[src/rtl/memblock_pkg.sv]
// Shared types and sizes for the memory-block operand reader.
// Holds the address/count widths, the bank depth and the reader FSM state type.
package memblock_pkg;

    localparam int unsigned ADDR_W = 4;
    localparam int unsigned DEPTH  = 16;
    localparam int unsigned CNT_W  = 5;

    typedef enum logic [2:0] {
        ST_IDLE,
        ST_ISSUE,
        ST_CAPTURE,
        ST_HOLD,
        ST_DONE
    } state_t;

endpackage

[src/rtl/memblock_reader_if.sv]
// Bus bundle between the operand reader, the A/B memory banks and the consumer.
// slave  : the reader (takes start/base/count, read data and op_ready;
//          drives mem_addr, operands, op_valid, busy, done)
// master : the environment driving the reader (requester, banks, consumer)
interface memblock_reader_if #(
    parameter int unsigned N = 8
);
    import memblock_pkg::*;

    localparam int unsigned DW = N + 1;

    logic              start;
    logic [ADDR_W-1:0] base_addr;
    logic [CNT_W-1:0]  count;
    logic [ADDR_W-1:0] mem_addr;
    logic [DW-1:0]     a_rd;
    logic [DW-1:0]     b_rd;
    logic [DW-1:0]     op_a;
    logic [DW-1:0]     op_b;
    logic              op_valid;
    logic              op_ready;
    logic              busy;
    logic              done;

    modport slave (
        input  start, base_addr, count, a_rd, b_rd, op_ready,
        output mem_addr, op_a, op_b, op_valid, busy, done
    );

    modport master (
        output start, base_addr, count, a_rd, b_rd, op_ready,
        input  mem_addr, op_a, op_b, op_valid, busy, done
    );

endinterface

[src/rtl/memblock_addr_seq.sv]
// Address register and remaining-pair counter for a read burst.
// Ports:
//   clk, rst   : clock, asynchronous active-high reset
//   load_i     : latch base_i into the address and count_i (saturated) into the counter
//   step_i     : advance the address (wrapping at DEPTH) and decrement the counter
//   base_i     : burst start address
//   count_i    : requested pair count, values above DEPTH saturate to DEPTH
//   addr_o     : current address register
//   last_o     : exactly one pair remains
module memblock_addr_seq #(
    parameter int unsigned DEPTH = 16
) (
    input  logic                            clk,
    input  logic                            rst,
    input  logic                            load_i,
    input  logic                            step_i,
    input  logic [memblock_pkg::ADDR_W-1:0] base_i,
    input  logic [memblock_pkg::CNT_W-1:0]  count_i,
    output logic [memblock_pkg::ADDR_W-1:0] addr_o,
    output logic                            last_o
);
    import memblock_pkg::*;

    logic [ADDR_W-1:0] addr_q, addr_d;
    logic [CNT_W-1:0]  rem_q, rem_d;

    // Next address/count: load wins over step; both hold otherwise.
    always_comb begin
        addr_d = addr_q;
        rem_d  = rem_q;
        if (load_i) begin
            addr_d = base_i;
            rem_d  = (count_i > CNT_W'(DEPTH)) ? CNT_W'(DEPTH) : count_i;
        end else if (step_i) begin
            addr_d = (addr_q == ADDR_W'(DEPTH - 1)) ? '0 : addr_q + ADDR_W'(1);
            rem_d  = rem_q - CNT_W'(1);
        end
    end

    always_ff @(posedge clk or posedge rst) begin
        if (rst) begin
            addr_q <= '0;
            rem_q  <= '0;
        end else begin
            addr_q <= addr_d;
            rem_q  <= rem_d;
        end
    end

    assign addr_o = addr_q;
    assign last_o = (rem_q == CNT_W'(1));

endmodule

[src/rtl/memblock_reader.sv]
// Reads Count A/B pairs from two lock-step memory banks starting at Base_Addr
// and presents each pair to a consumer with a valid/ready handshake.
// Ports:
//   clk, rst : clock, asynchronous active-high reset
//   bus      : slave side of memblock_reader_if (start/base_addr/count request,
//              mem_addr + a_rd/b_rd bank access, op_a/op_b/op_valid/op_ready
//              consumer handshake, busy/done status)
// DEPTH must stay consistent with the 4-bit address (16 entries).
module memblock_reader #(
    parameter int unsigned N     = 8,
    parameter int unsigned DEPTH = memblock_pkg::DEPTH
) (
    input  logic             clk,
    input  logic             rst,
    memblock_reader_if.slave bus
);
    import memblock_pkg::*;

    localparam int unsigned DW = N + 1;

    state_t            state_q, state_d;
    logic              load;
    logic              step;
    logic              capture;
    logic              last;
    logic [ADDR_W-1:0] addr;
    logic [DW-1:0]     op_a_q, op_a_d;
    logic [DW-1:0]     op_b_q, op_b_d;
    logic              op_valid_q;
    logic              busy_q;
    logic              done_q;

    memblock_addr_seq #(
        .DEPTH (DEPTH)
    ) u_addr_seq (
        .clk     (clk),
        .rst     (rst),
        .load_i  (load),
        .step_i  (step),
        .base_i  (bus.base_addr),
        .count_i (bus.count),
        .addr_o  (addr),
        .last_o  (last)
    );

    // State register.
    always_ff @(posedge clk or posedge rst) begin
        if (rst) begin
            state_q <= ST_IDLE;
        end else begin
            state_q <= state_d;
        end
    end

    // Next state and sequencer controls.
    always_comb begin
        state_d = state_q;
        load    = 1'b0;
        step    = 1'b0;
        capture = 1'b0;
        unique case (state_q)
            ST_IDLE: begin
                if (bus.start) begin
                    if (bus.count == '0) begin
                        state_d = ST_DONE;
                    end else begin
                        load    = 1'b1;
                        state_d = ST_ISSUE;
                    end
                end
            end
            ST_ISSUE: begin
                state_d = ST_CAPTURE;
            end
            ST_CAPTURE: begin
                capture = 1'b1;
                state_d = ST_HOLD;
            end
            ST_HOLD: begin
                if (bus.op_ready) begin
                    if (last) begin
                        state_d = ST_DONE;
                    end else begin
                        step    = 1'b1;
                        state_d = ST_ISSUE;
                    end
                end
            end
            ST_DONE: begin
                state_d = ST_IDLE;
            end
            default: begin
                state_d = ST_IDLE;
            end
        endcase
    end

    // Operands only change when a fresh bank read is captured.
    always_comb begin
        op_a_d = op_a_q;
        op_b_d = op_b_q;
        if (capture) begin
            op_a_d = bus.a_rd;
            op_b_d = bus.b_rd;
        end
    end

    // Status flags are the state decode, flopped alongside the state register
    // so they track it exactly without combinational output paths.
    always_ff @(posedge clk or posedge rst) begin
        if (rst) begin
            op_a_q     <= '0;
            op_b_q     <= '0;
            op_valid_q <= 1'b0;
            busy_q     <= 1'b0;
            done_q     <= 1'b0;
        end else begin
            op_a_q     <= op_a_d;
            op_b_q     <= op_b_d;
            op_valid_q <= (state_d == ST_HOLD);
            busy_q     <= (state_d != ST_IDLE);
            done_q     <= (state_d == ST_DONE);
        end
    end

    // The address register only moves when entering ISSUE, so it holds otherwise.
    assign bus.mem_addr = addr;
    assign bus.op_a     = op_a_q;
    assign bus.op_b     = op_b_q;
    assign bus.op_valid = op_valid_q;
    assign bus.busy     = busy_q;
    assign bus.done     = done_q;

endmodule
[src/flat_wrapper.sv]
// flat-port wrapper written by rule: the top's interface ports become plain ports
module memblock_reader_flat import memblock_pkg::*;
#(
    parameter int unsigned N     = 8,
    parameter int unsigned DEPTH = memblock_pkg::DEPTH
)
  (clk, rst, bus_start, bus_base_addr, bus_count, bus_a_rd, bus_b_rd, bus_op_ready, bus_mem_addr, bus_op_a, bus_op_b, bus_op_valid, bus_busy, bus_done);
  memblock_reader_if #(.N(N)) bus_i ();
  input  logic clk;
  input  logic rst;
  input wire logic [$bits(bus_i.start)-1:0] bus_start;
  input wire logic [$bits(bus_i.base_addr)-1:0] bus_base_addr;
  input wire logic [$bits(bus_i.count)-1:0] bus_count;
  input wire logic [$bits(bus_i.a_rd)-1:0] bus_a_rd;
  input wire logic [$bits(bus_i.b_rd)-1:0] bus_b_rd;
  input wire logic [$bits(bus_i.op_ready)-1:0] bus_op_ready;
  output wire logic [$bits(bus_i.mem_addr)-1:0] bus_mem_addr;
  output wire logic [$bits(bus_i.op_a)-1:0] bus_op_a;
  output wire logic [$bits(bus_i.op_b)-1:0] bus_op_b;
  output wire logic [$bits(bus_i.op_valid)-1:0] bus_op_valid;
  output wire logic [$bits(bus_i.busy)-1:0] bus_busy;
  output wire logic [$bits(bus_i.done)-1:0] bus_done;
  assign bus_i.start = bus_start;
  assign bus_i.base_addr = bus_base_addr;
  assign bus_i.count = bus_count;
  assign bus_i.a_rd = bus_a_rd;
  assign bus_i.b_rd = bus_b_rd;
  assign bus_i.op_ready = bus_op_ready;
  assign bus_mem_addr = bus_i.mem_addr;
  assign bus_op_a = bus_i.op_a;
  assign bus_op_b = bus_i.op_b;
  assign bus_op_valid = bus_i.op_valid;
  assign bus_busy = bus_i.busy;
  assign bus_done = bus_i.done;
  memblock_reader #(.N(N), .DEPTH(DEPTH)) u_core (.clk(clk), .rst(rst), .bus(bus_i));
endmodule
[config.mk]
export PLATFORM = ihp-sg13g2
export DESIGN_NAME = memblock_reader_flat
export DESIGN_NICKNAME = d
export VERILOG_FILES = /design/src/rtl/memblock_pkg.sv /design/src/rtl/memblock_reader_if.sv /design/src/rtl/memblock_addr_seq.sv /design/src/rtl/memblock_reader.sv /design/src/flat_wrapper.sv
export SDC_FILE = /design/constraint.sdc
export NUM_CORES = 1
export LEC_CHECK = 0
export BUFFER_PORTS_ARGS = -buffer_cell sg13g2_buf_2
export CAP_MARGIN = 5
export CORE_ASPECT_RATIO = 1.5
export CORE_UTILIZATION = 45
export CTS_BUF_LIST = sg13g2_buf_2
export DETAILED_ROUTE_END_ITERATION = 10
export PLACE_DENSITY = 0.86
export SETUP_SLACK_MARGIN = 0.05
export SYNTH_ARGS = -nofsm -noshare
export SYNTH_HDL_FRONTEND = slang
export SYNTH_HIERARCHICAL = 1
export SYNTH_SLANG_ARGS = --single-unit
[constraint.sdc]
create_clock -name clk -period 1.1 [get_ports clk]
set_input_delay 0 -clock clk [delete_from_list [all_inputs] [get_ports clk]]
set_output_delay 0 -clock clk [all_outputs]
set_load 0.005 [all_outputs]
==> qor.yml, run 1 <==
sta:
  layout_min_cycle_time_ps: 1050
  fmaxAchievable_mhz: 949
  fanout_violations: 0
  hold_viol: 0
  max_slew_margin_pct: 91.7
  period_share_pct: 95.8
  hold_ws_ps: 25.5
  grt_setup_unrepaired: "true"
  timing.final.max_slew_violations: 0
  fin_worst_skew_ps: 5.13
  tightestPinTransition_ps: 207
  setup_violations: 0
route:
  wirelength_um: 6210
  drtPass1Iterations: 4
  routed_wire_length_per_instance_um: 27.1
  route.detailed.drc: 0
  antenna_violation_net_count_after_detailed_routing: 0
  post_drt_via_cell_ratio: 5.71
  vias: 1307
  first_iter_violations: 103
final_layout:
  finish.utilization_pct: 69.0
  final_net_count: 262
  areaGrowthSynthToFinish_pct: 47.0
  drive_gt1_share_pct: 41.0
  number_of_antenna_repair_diodes: 0
critical_path:
  number_of_cells_on_the_worst_reg_to_reg_path: 7
  critPathMaxStageDelay_ps: 200
  worst_path_max_delay_cell: "sg13g2_dfrbpq_2"
  cp.arrival_ps: 1160
  cp_cell_sequence: "nand2b_2, nor3_2, buf_8, buf_1, nand2_2, xor2_1, o21ai_1"
  worstPathRequired_ps: 1210
  reg2reg_setup_slack_ps: 50
  endpoint_kind: "register"
  path_delay_family: "simple AND/OR/NAND/NOR gates"
  critical_path.reg2reg.startpoint: "u_core/bus.done"
  critical_path.reg2reg.endpoint: "u_core/u_addr_seq/addr_o[1]"
  timing.critical_path.fanout_max: 4
  setup.worst_path.class: "reg -> reg"
  cp_num_buf_inv: 2
  critPathLaunchType: "register"
clock_network:
  cts_htree_levels: 3
  cts_made_buffers: 9
  cts.root.buffer_cell: "sg13g2_buf_2"
  clock-sinks: 32
  cts.path.max_buffers: 2
  clk_transition_reported_paths_ps: 50
  tritoncts: "done"
  worstSkewPairLatency_ps: 230
synth:
  synth.cell_area_um2: 2640
  yosys_register_bits: 32
  synth_top_area_share_pct: 59.4
  synth_sequential_area_ratio_pct: 59.4
  yosys_warnings: 5
  synth.avg_cell_area_um2: 22.2
  synthesis.instances: 119
  yosysMostFrequentCell: "sg13g2_dfrbpq_1"
  synth-main-ff-cell: "sg13g2_dfrbpq_1"
  synth.distinct_cells: 27
  synth.net_count: 150
  netlist_top_cells_count: "32 x sg13g2_dfrbpq_1, 10 x sg13g2_mux2_1, 10 x sg13g2_o21ai_1, 9 x sg13g2_nand2_1, 8 x sg13g2_mux2_2"
  ys_top_cells_by_area: "sg13g2_dfrbpq_1 59%, sg13g2_mux2_1 6.9%, sg13g2_mux2_2 6.1%"
  synth_top_cell_by_area: "sg13g2_dfrbpq_1"
outcome:
  outcome: "finished clean"
die:
  tapcell_cnt: 0
  die-height_um: 129
  number_of_standard_cell_rows_in_the_floorplan: 24
  die-width_um: 97.5
  floorplan.die_area_um2: 12600
  initial_util_pct: 47.0
  fp.coreArea_um2: 5620
  ios: 56
global_routing:
  grt_start_max_net_pins: 9
  grt_pass1_vias: 1349
  gr-usage-all-layers_pct: 7.37
  antenna_found_initial: 0
  globalRouteOverflowTotal: 0
  wire_length_of_the_first_global_routing_pass_um: 9530
worst_hold_path:
  hold_path_depth: 3
  whs_endpoint: "u_core/bus.op_valid"
  hold_path.startpoint: "bus_op_ready"
  timing.hold.worst.class: "in -> reg"
power_and_ir_drop:
  pwr-share-comb_pct: 34.0
  sequential_power_share_pct: 57.0
  vdd_drop_max_v: 0.00956
  power_mw: 4.48
  clock_share_of_power_pct: 9.0
  power.share.switching_pct: 23.7
  lkg_pwr_nw: 147
  p_per_area_nw_per_um2: 1160
  switching_power_mw: 1.06
  cellInternalPower_mw: 3.42
placed_design:
  gp_routability_congestion: 0.539
  io_buffer_count: 55
  post-dp-hpwl_um: 4380
flow_run:
  cap_viol_max_count: 0
metal layers:
layer	GRT usage [%]	vias to the layer above	wire [µm]
Metal1	-	662	-
Metal2	20.9	601	3410
Metal3	9.96	44	2550
Metal4	0.243	0	248
Metal5	0	-	0
layout by cell type (no fill, tap or decap), types with 2 or more instances in the layout:
| cell | instances |
|---|---|
| sg13g2_a21oi_1 | 2 |
| sg13g2_buf_1 | 16 |
| sg13g2_buf_2 | 66 |
| sg13g2_buf_8 | 5 |
| sg13g2_dfrbpq_1 | 29 |
| sg13g2_dfrbpq_2 | 3 |
| sg13g2_dlygate4sd3_1 | 27 |
| sg13g2_inv_1 | 4 |
| sg13g2_mux2_1 | 10 |
| sg13g2_mux2_2 | 8 |
| sg13g2_nand2_1 | 7 |
| sg13g2_nand2_2 | 2 |
| sg13g2_nand2b_2 | 3 |
| sg13g2_nand3_1 | 5 |
| sg13g2_nand3b_1 | 2 |
| sg13g2_nor2_2 | 3 |
| sg13g2_nor2b_1 | 4 |
| sg13g2_o21ai_1 | 10 |
| sg13g2_or2_1 | 3 |
| sg13g2_or4_1 | 5 |
| sg13g2_xor2_1 | 4 |
worst register-to-register path, stage by stage (launching register included):
cell             delay [ps]
sg13g2_dfrbpq_2         200
sg13g2_nand2b_2         120
sg13g2_nor3_2           150
sg13g2_buf_8            110
sg13g2_buf_1             90
sg13g2_nand2_2           70
sg13g2_xor2_1           110
sg13g2_o21ai_1           80
kinds of logic after synthesis:
group / synth area share (%)
buffers and inverters: 4.13
flip-flops: 59.4
multiplexers: 12.9
AND/OR/NAND/NOR: 15.4
AO/OA/AOI/OAI: 5.36
XOR/XNOR: 2.75
layout make-up:
type | instances | area, µm²
Sequential cell | 32 | 1570
Multi-Input combinational cell | 79 | 1010
Inverter | 4 | 21.8
Clock buffer | 9 | 81.6
Timing Repair Buffer | 105 | 1190
Fill cell | 236 | 1740
power groups by stage:
stage,Clock [mW],Sequential (mW),Combinational [mW]
after floorplan,0,2.53,0.838
after global placement,0,2.54,1.26
after detailed placement,0,2.56,1.31
after global routing,0.461,2.61,1.66
final,0.404,2.56,1.52
after CTS,0.411,2.54,1.43
metrics by stage:
stage	area [µm²]	TNS [ps]	cells	worst slack [ps]
global route	3880	-28.5	229	-14.3
detailed placement	3180	-57.5	185	-34.8
CTS	3760	0	224	58.1
finish	3880	0	229	46.7
global placement	3180	0	185	38.0
floorplan	2650	0	119	56.5
worst max-delay path by stage:
stage	start	to	slack (ps)	cells after the start
after global placement	u_core/state_q[1]	u_core/u_addr_seq/rem_q[2]	40	6
after floorplan	u_core/u_addr_seq/rem_q[1]	u_core/u_addr_seq/rem_q[4]	60	6
after global routing	u_core/u_addr_seq/rem_q[2]	u_core/u_addr_seq/addr_o[3]	-10	7
after CTS	u_core/bus.done	u_core/u_addr_seq/addr_o[3]	60	6
after detailed placement	u_core/state_q[1]	u_core/u_addr_seq/rem_q[4]	-30	5
final	u_core/bus.done	u_core/u_addr_seq/addr_o[1]	50	7
state kept, by name, summed over array words and instances, names as in the netlist:
| signal | flops |
|---|---|
| u_core/bus.op_valid | 1 |
| u_core/state_q | 2 |
| u_core/bus.busy | 1 |
| u_core/bus.op_b | 9 |
| u_core/u_addr_seq/rem_q | 5 |
| u_core/u_addr_seq/addr_o | 4 |
| u_core/bus.done | 1 |
| u_core/bus.op_a | 9 |
repair_timing:
action / 4_1_cts / 5_1_grt
hold endpoints to repair: 28 / 0
hold buffers: 27 / 0
pin swaps: 1 / 3
setup buffers: 3 / 5
endpoints found under the setup margin: 8 / 9
gates resized for setup: 4 / 13
(Power assumes the default switching activity.)
==> inputs of run 2 (changes only) <==
--- a/config.mk
+++ b/config.mk
@@ -13,3 +13,3 @@
 export DETAILED_ROUTE_END_ITERATION = 10
-export PLACE_DENSITY = 0.86
+export PLACE_DENSITY_LB_ADDON = 0.15
 export SETUP_SLACK_MARGIN = 0.05
==> constraint.sdc (replaced) <==
create_clock -name clk -period 1.1 [get_ports clk]
set_input_delay 0.055 -clock clk [delete_from_list [all_inputs] [get_ports clk]]
set_output_delay 0.055 -clock clk [all_outputs]
set_load 0.005 [all_outputs]
==> run 2 against run 1 <==
  * Cell area is 4.2% lower
  * Sequential power hardly changed
  * Clock power is 1% higher
  * Critical path depth stayed put
  * Sequential share of layout area is 1.7 points higher
  * Maximum frequency is 1.4% higher
  * Die area stayed put
  * Routed wire length is 8.8% lower
  * Clock skew is 0.61 ps higher
  * Combinational power is 5% lower
==> qor.yml, run 2 (synthesis gave the netlist of run 1 again) <==
outcome:
  outcome: "finished clean"
die:
  number_of_standard_cell_rows_in_the_floorplan: 24  # unchanged
  ios: 56  # unchanged
  tapcell_cnt: 0  # unchanged
  fp.coreArea_um2: 5620  # unchanged
  initial_util_pct: 47.0  # unchanged
  die-height_um: 129  # unchanged
  die-width_um: 97.5  # unchanged
  floorplan.die_area_um2: 12600  # unchanged
final_layout:
  layout_commonest_cell: "sg13g2_buf_2"
  finish.utilization_pct: 66.1  # -2.9 points
  final_net_count: 256  # -2.3%
  areaGrowthSynthToFinish_pct: 40.8
  drive_gt1_share_pct: 39.5  # -1.6 points
  number_of_antenna_repair_diodes: 0  # unchanged
  layout_common_cells: "67 x sg13g2_buf_2, 30 x sg13g2_dfrbpq_1, 19 x sg13g2_dlygate4sd3_1"
  finalNonFillerCells: 223  # -2.6%
power_and_ir_drop:
  p_per_area_nw_per_um2: 1190  # +2.9%
  clock_share_of_power_pct: 9.3  # +0.3 points
  vdd_drop_max_v: 0.0135  # +41%
  switching_power_mw: 1.01  # -4.5%
  lkg_pwr_nw: 146  # -1.1%
  power.share.switching_pct: 23.0  # -0.73 points
  cellInternalPower_mw: 3.40  # -0.52%
  sequential_power_share_pct: 57.8  # +0.8 points
  pwr-share-comb_pct: 32.9  # -1.1 points
placed_design:
  placed_cells_incl_taps: 186  # +0.54%
  io_buffer_count: 55  # unchanged
  post-dp-hpwl_um: 4170  # -4.7%
  gp_routability_congestion: 0.522  # -3.2%
worst_hold_path:
  timing.hold.worst.class: "in -> reg"
sta:
  hold_viol: 0  # unchanged
  fmaxAchievable_mhz: 963  # +1.4%
  max_slew_margin_pct: 89.9  # -1.9 points
  timing.final.max_slew_violations: 0  # unchanged
  setup_violations: 0  # unchanged
  period_share_pct: 94.4  # -1.3 points
  fanout_violations: 0  # unchanged
  fin_tns_setup_ps: 0  # unchanged
  layout_min_cycle_time_ps: 1040  # -14.6 ps
  tightestPinTransition_ps: 254  # +46.9 ps
  hold_ws_ps: 16.4  # -9.07 ps
  fin_worst_skew_ps: 5.74  # +0.610 ps
  grt_setup_unrepaired: "true"
route:
  drtPass1Iterations: 4  # unchanged
  routed_wire_length_per_instance_um: 25.4  # -6.4%
  route.detailed.drc: 0  # unchanged
  metal3RoutedLength_um: 2050  # -20%
  metal4_length_um: 82  # -67%
  post_drt_via_cell_ratio: 5.44  # -4.6%
  maxUsedRoutingLayer: "Metal4"
  vias: 1214  # -7.1%
  antenna_violation_net_count_after_detailed_routing: 0  # unchanged
  wl_metal2_um: 3530  # +3.4%
  first_iter_violations: 89  # -14%
  wirelength_um: 5660  # -8.8%
clock_network:
  cts_made_buffers: 9  # unchanged
  cts_htree_levels: 3  # unchanged
  cts.root.buffer_cell: "sg13g2_buf_2"
  clock-sinks: 32  # unchanged
  clk_transition_reported_paths_ps: 50  # about the same
  cts.path.max_buffers: 2  # unchanged
  tritoncts: "done"
  worstSkewPairLatency_ps: 230  # about the same
global_routing:
  grt_pass1_vias: 1269  # -5.9%
  gr-usage-all-layers_pct: 6.35  # -1.0 points
  grt_start_max_net_pins: 9  # unchanged
  globalRouteOverflowTotal: 0  # unchanged
  wire_length_of_the_first_global_routing_pass_um: 8300  # -13%
  antenna_found_initial: 0  # unchanged
critical_path:
  critPathMaxStageDelay_ps: 190  # about the same
  setup.worst_path.class: "reg -> reg"
  timing.critical_path.fanout_max: 8  # +4
  cp.arrival_ps: 1160  # about the same
  cp_cell_sequence: "or2_1, nor4_2, nor3_2, nand2b_2, buf_4, or4_1, nand3_1"
  worst_path_max_delay_cell: "sg13g2_dfrbpq_1"
  critPathLaunchType: "register"
  endpoint_kind: "register"
  worstPathRequired_ps: 1220  # about the same
flow_run:
  cap_viol_max_count: 0  # unchanged
-- run 2: final cells by class --
type | instances | area, µm²
Fill cell | 290 | 1900
Sequential cell | 32 | 1570
Timing Repair Buffer | 99 | 1050
Multi-Input combinational cell | 79 | 987
Clock buffer | 9 | 81.6
Inverter | 4 | 21.8
-- run 2: path summary, 6_finish.rpt --
check                      slack, ps                           to  depth (start not counted)                       start
setup / recovery                  60   u_core/u_addr_seq/rem_q[2]                          7  u_core/u_addr_seq/rem_q[2]
hold / removal                    20              u_core/bus.busy                          3                   bus_start
setup reg to reg                  60   u_core/u_addr_seq/rem_q[2]                          7  u_core/u_addr_seq/rem_q[2]
hold reg to reg                  320           u_core/bus.op_b[1]                          1          u_core/bus.op_b[1]
max in group asynchronous        620           u_core/bus.op_b[6]                          3                         rst
min in group asynchronous         40  u_core/u_addr_seq/addr_o[3]                          2                         rst
-- run 2: repair_timing --
action / in CTS / in global routing
endpoints found under the setup margin: 9 / 19
hold buffers: 7 / 12
gates resized for setup: 5 / 3
setup buffers: 4 / 5
pin swaps: 7 / 8
hold endpoints to repair: 7 / 12
-- run 2: stage by stage --
| step | setup WS, ps | cell area (µm²) | power [mW] |
|---|---|---|---|
| after global placement | 29.0 | 3210 | 3.84 |
| final | 61.3 | 3710 | 4.42 |
| after detailed placement | -31.4 | 3210 | 3.90 |
| after CTS | 50.8 | 3460 | 4.35 |
| after global routing | -23.9 | 3710 | 4.67 |
| after floorplan | 56.5 | 2650 | 3.37 |
-- run 2: routing by layer --
layer / vias up / GRT usage (%)
Metal3: 18 / 8.40
Metal1: 650 / -
Metal4: 0 / 0
Metal2: 546 / 18.4
Metal5: - / 0
-- run 2: worst max-delay path: cells and delay by family, from the launching register on --
kind / cells / cell delay, ps
buffers and inverters: 1 / 100
AND/OR/NAND/NOR: 6 / 640
flip-flops: 1 / 190
-- run 2: power groups by stage --
stage	Combinational (mW)	Sequential, mW	Clock (mW)
final	1.45	2.55	0.409
after global routing	1.59	2.61	0.470
after floorplan	0.838	2.53	0
after global placement	1.30	2.54	0
after detailed placement	1.33	2.57	0
after CTS	1.39	2.55	0.419
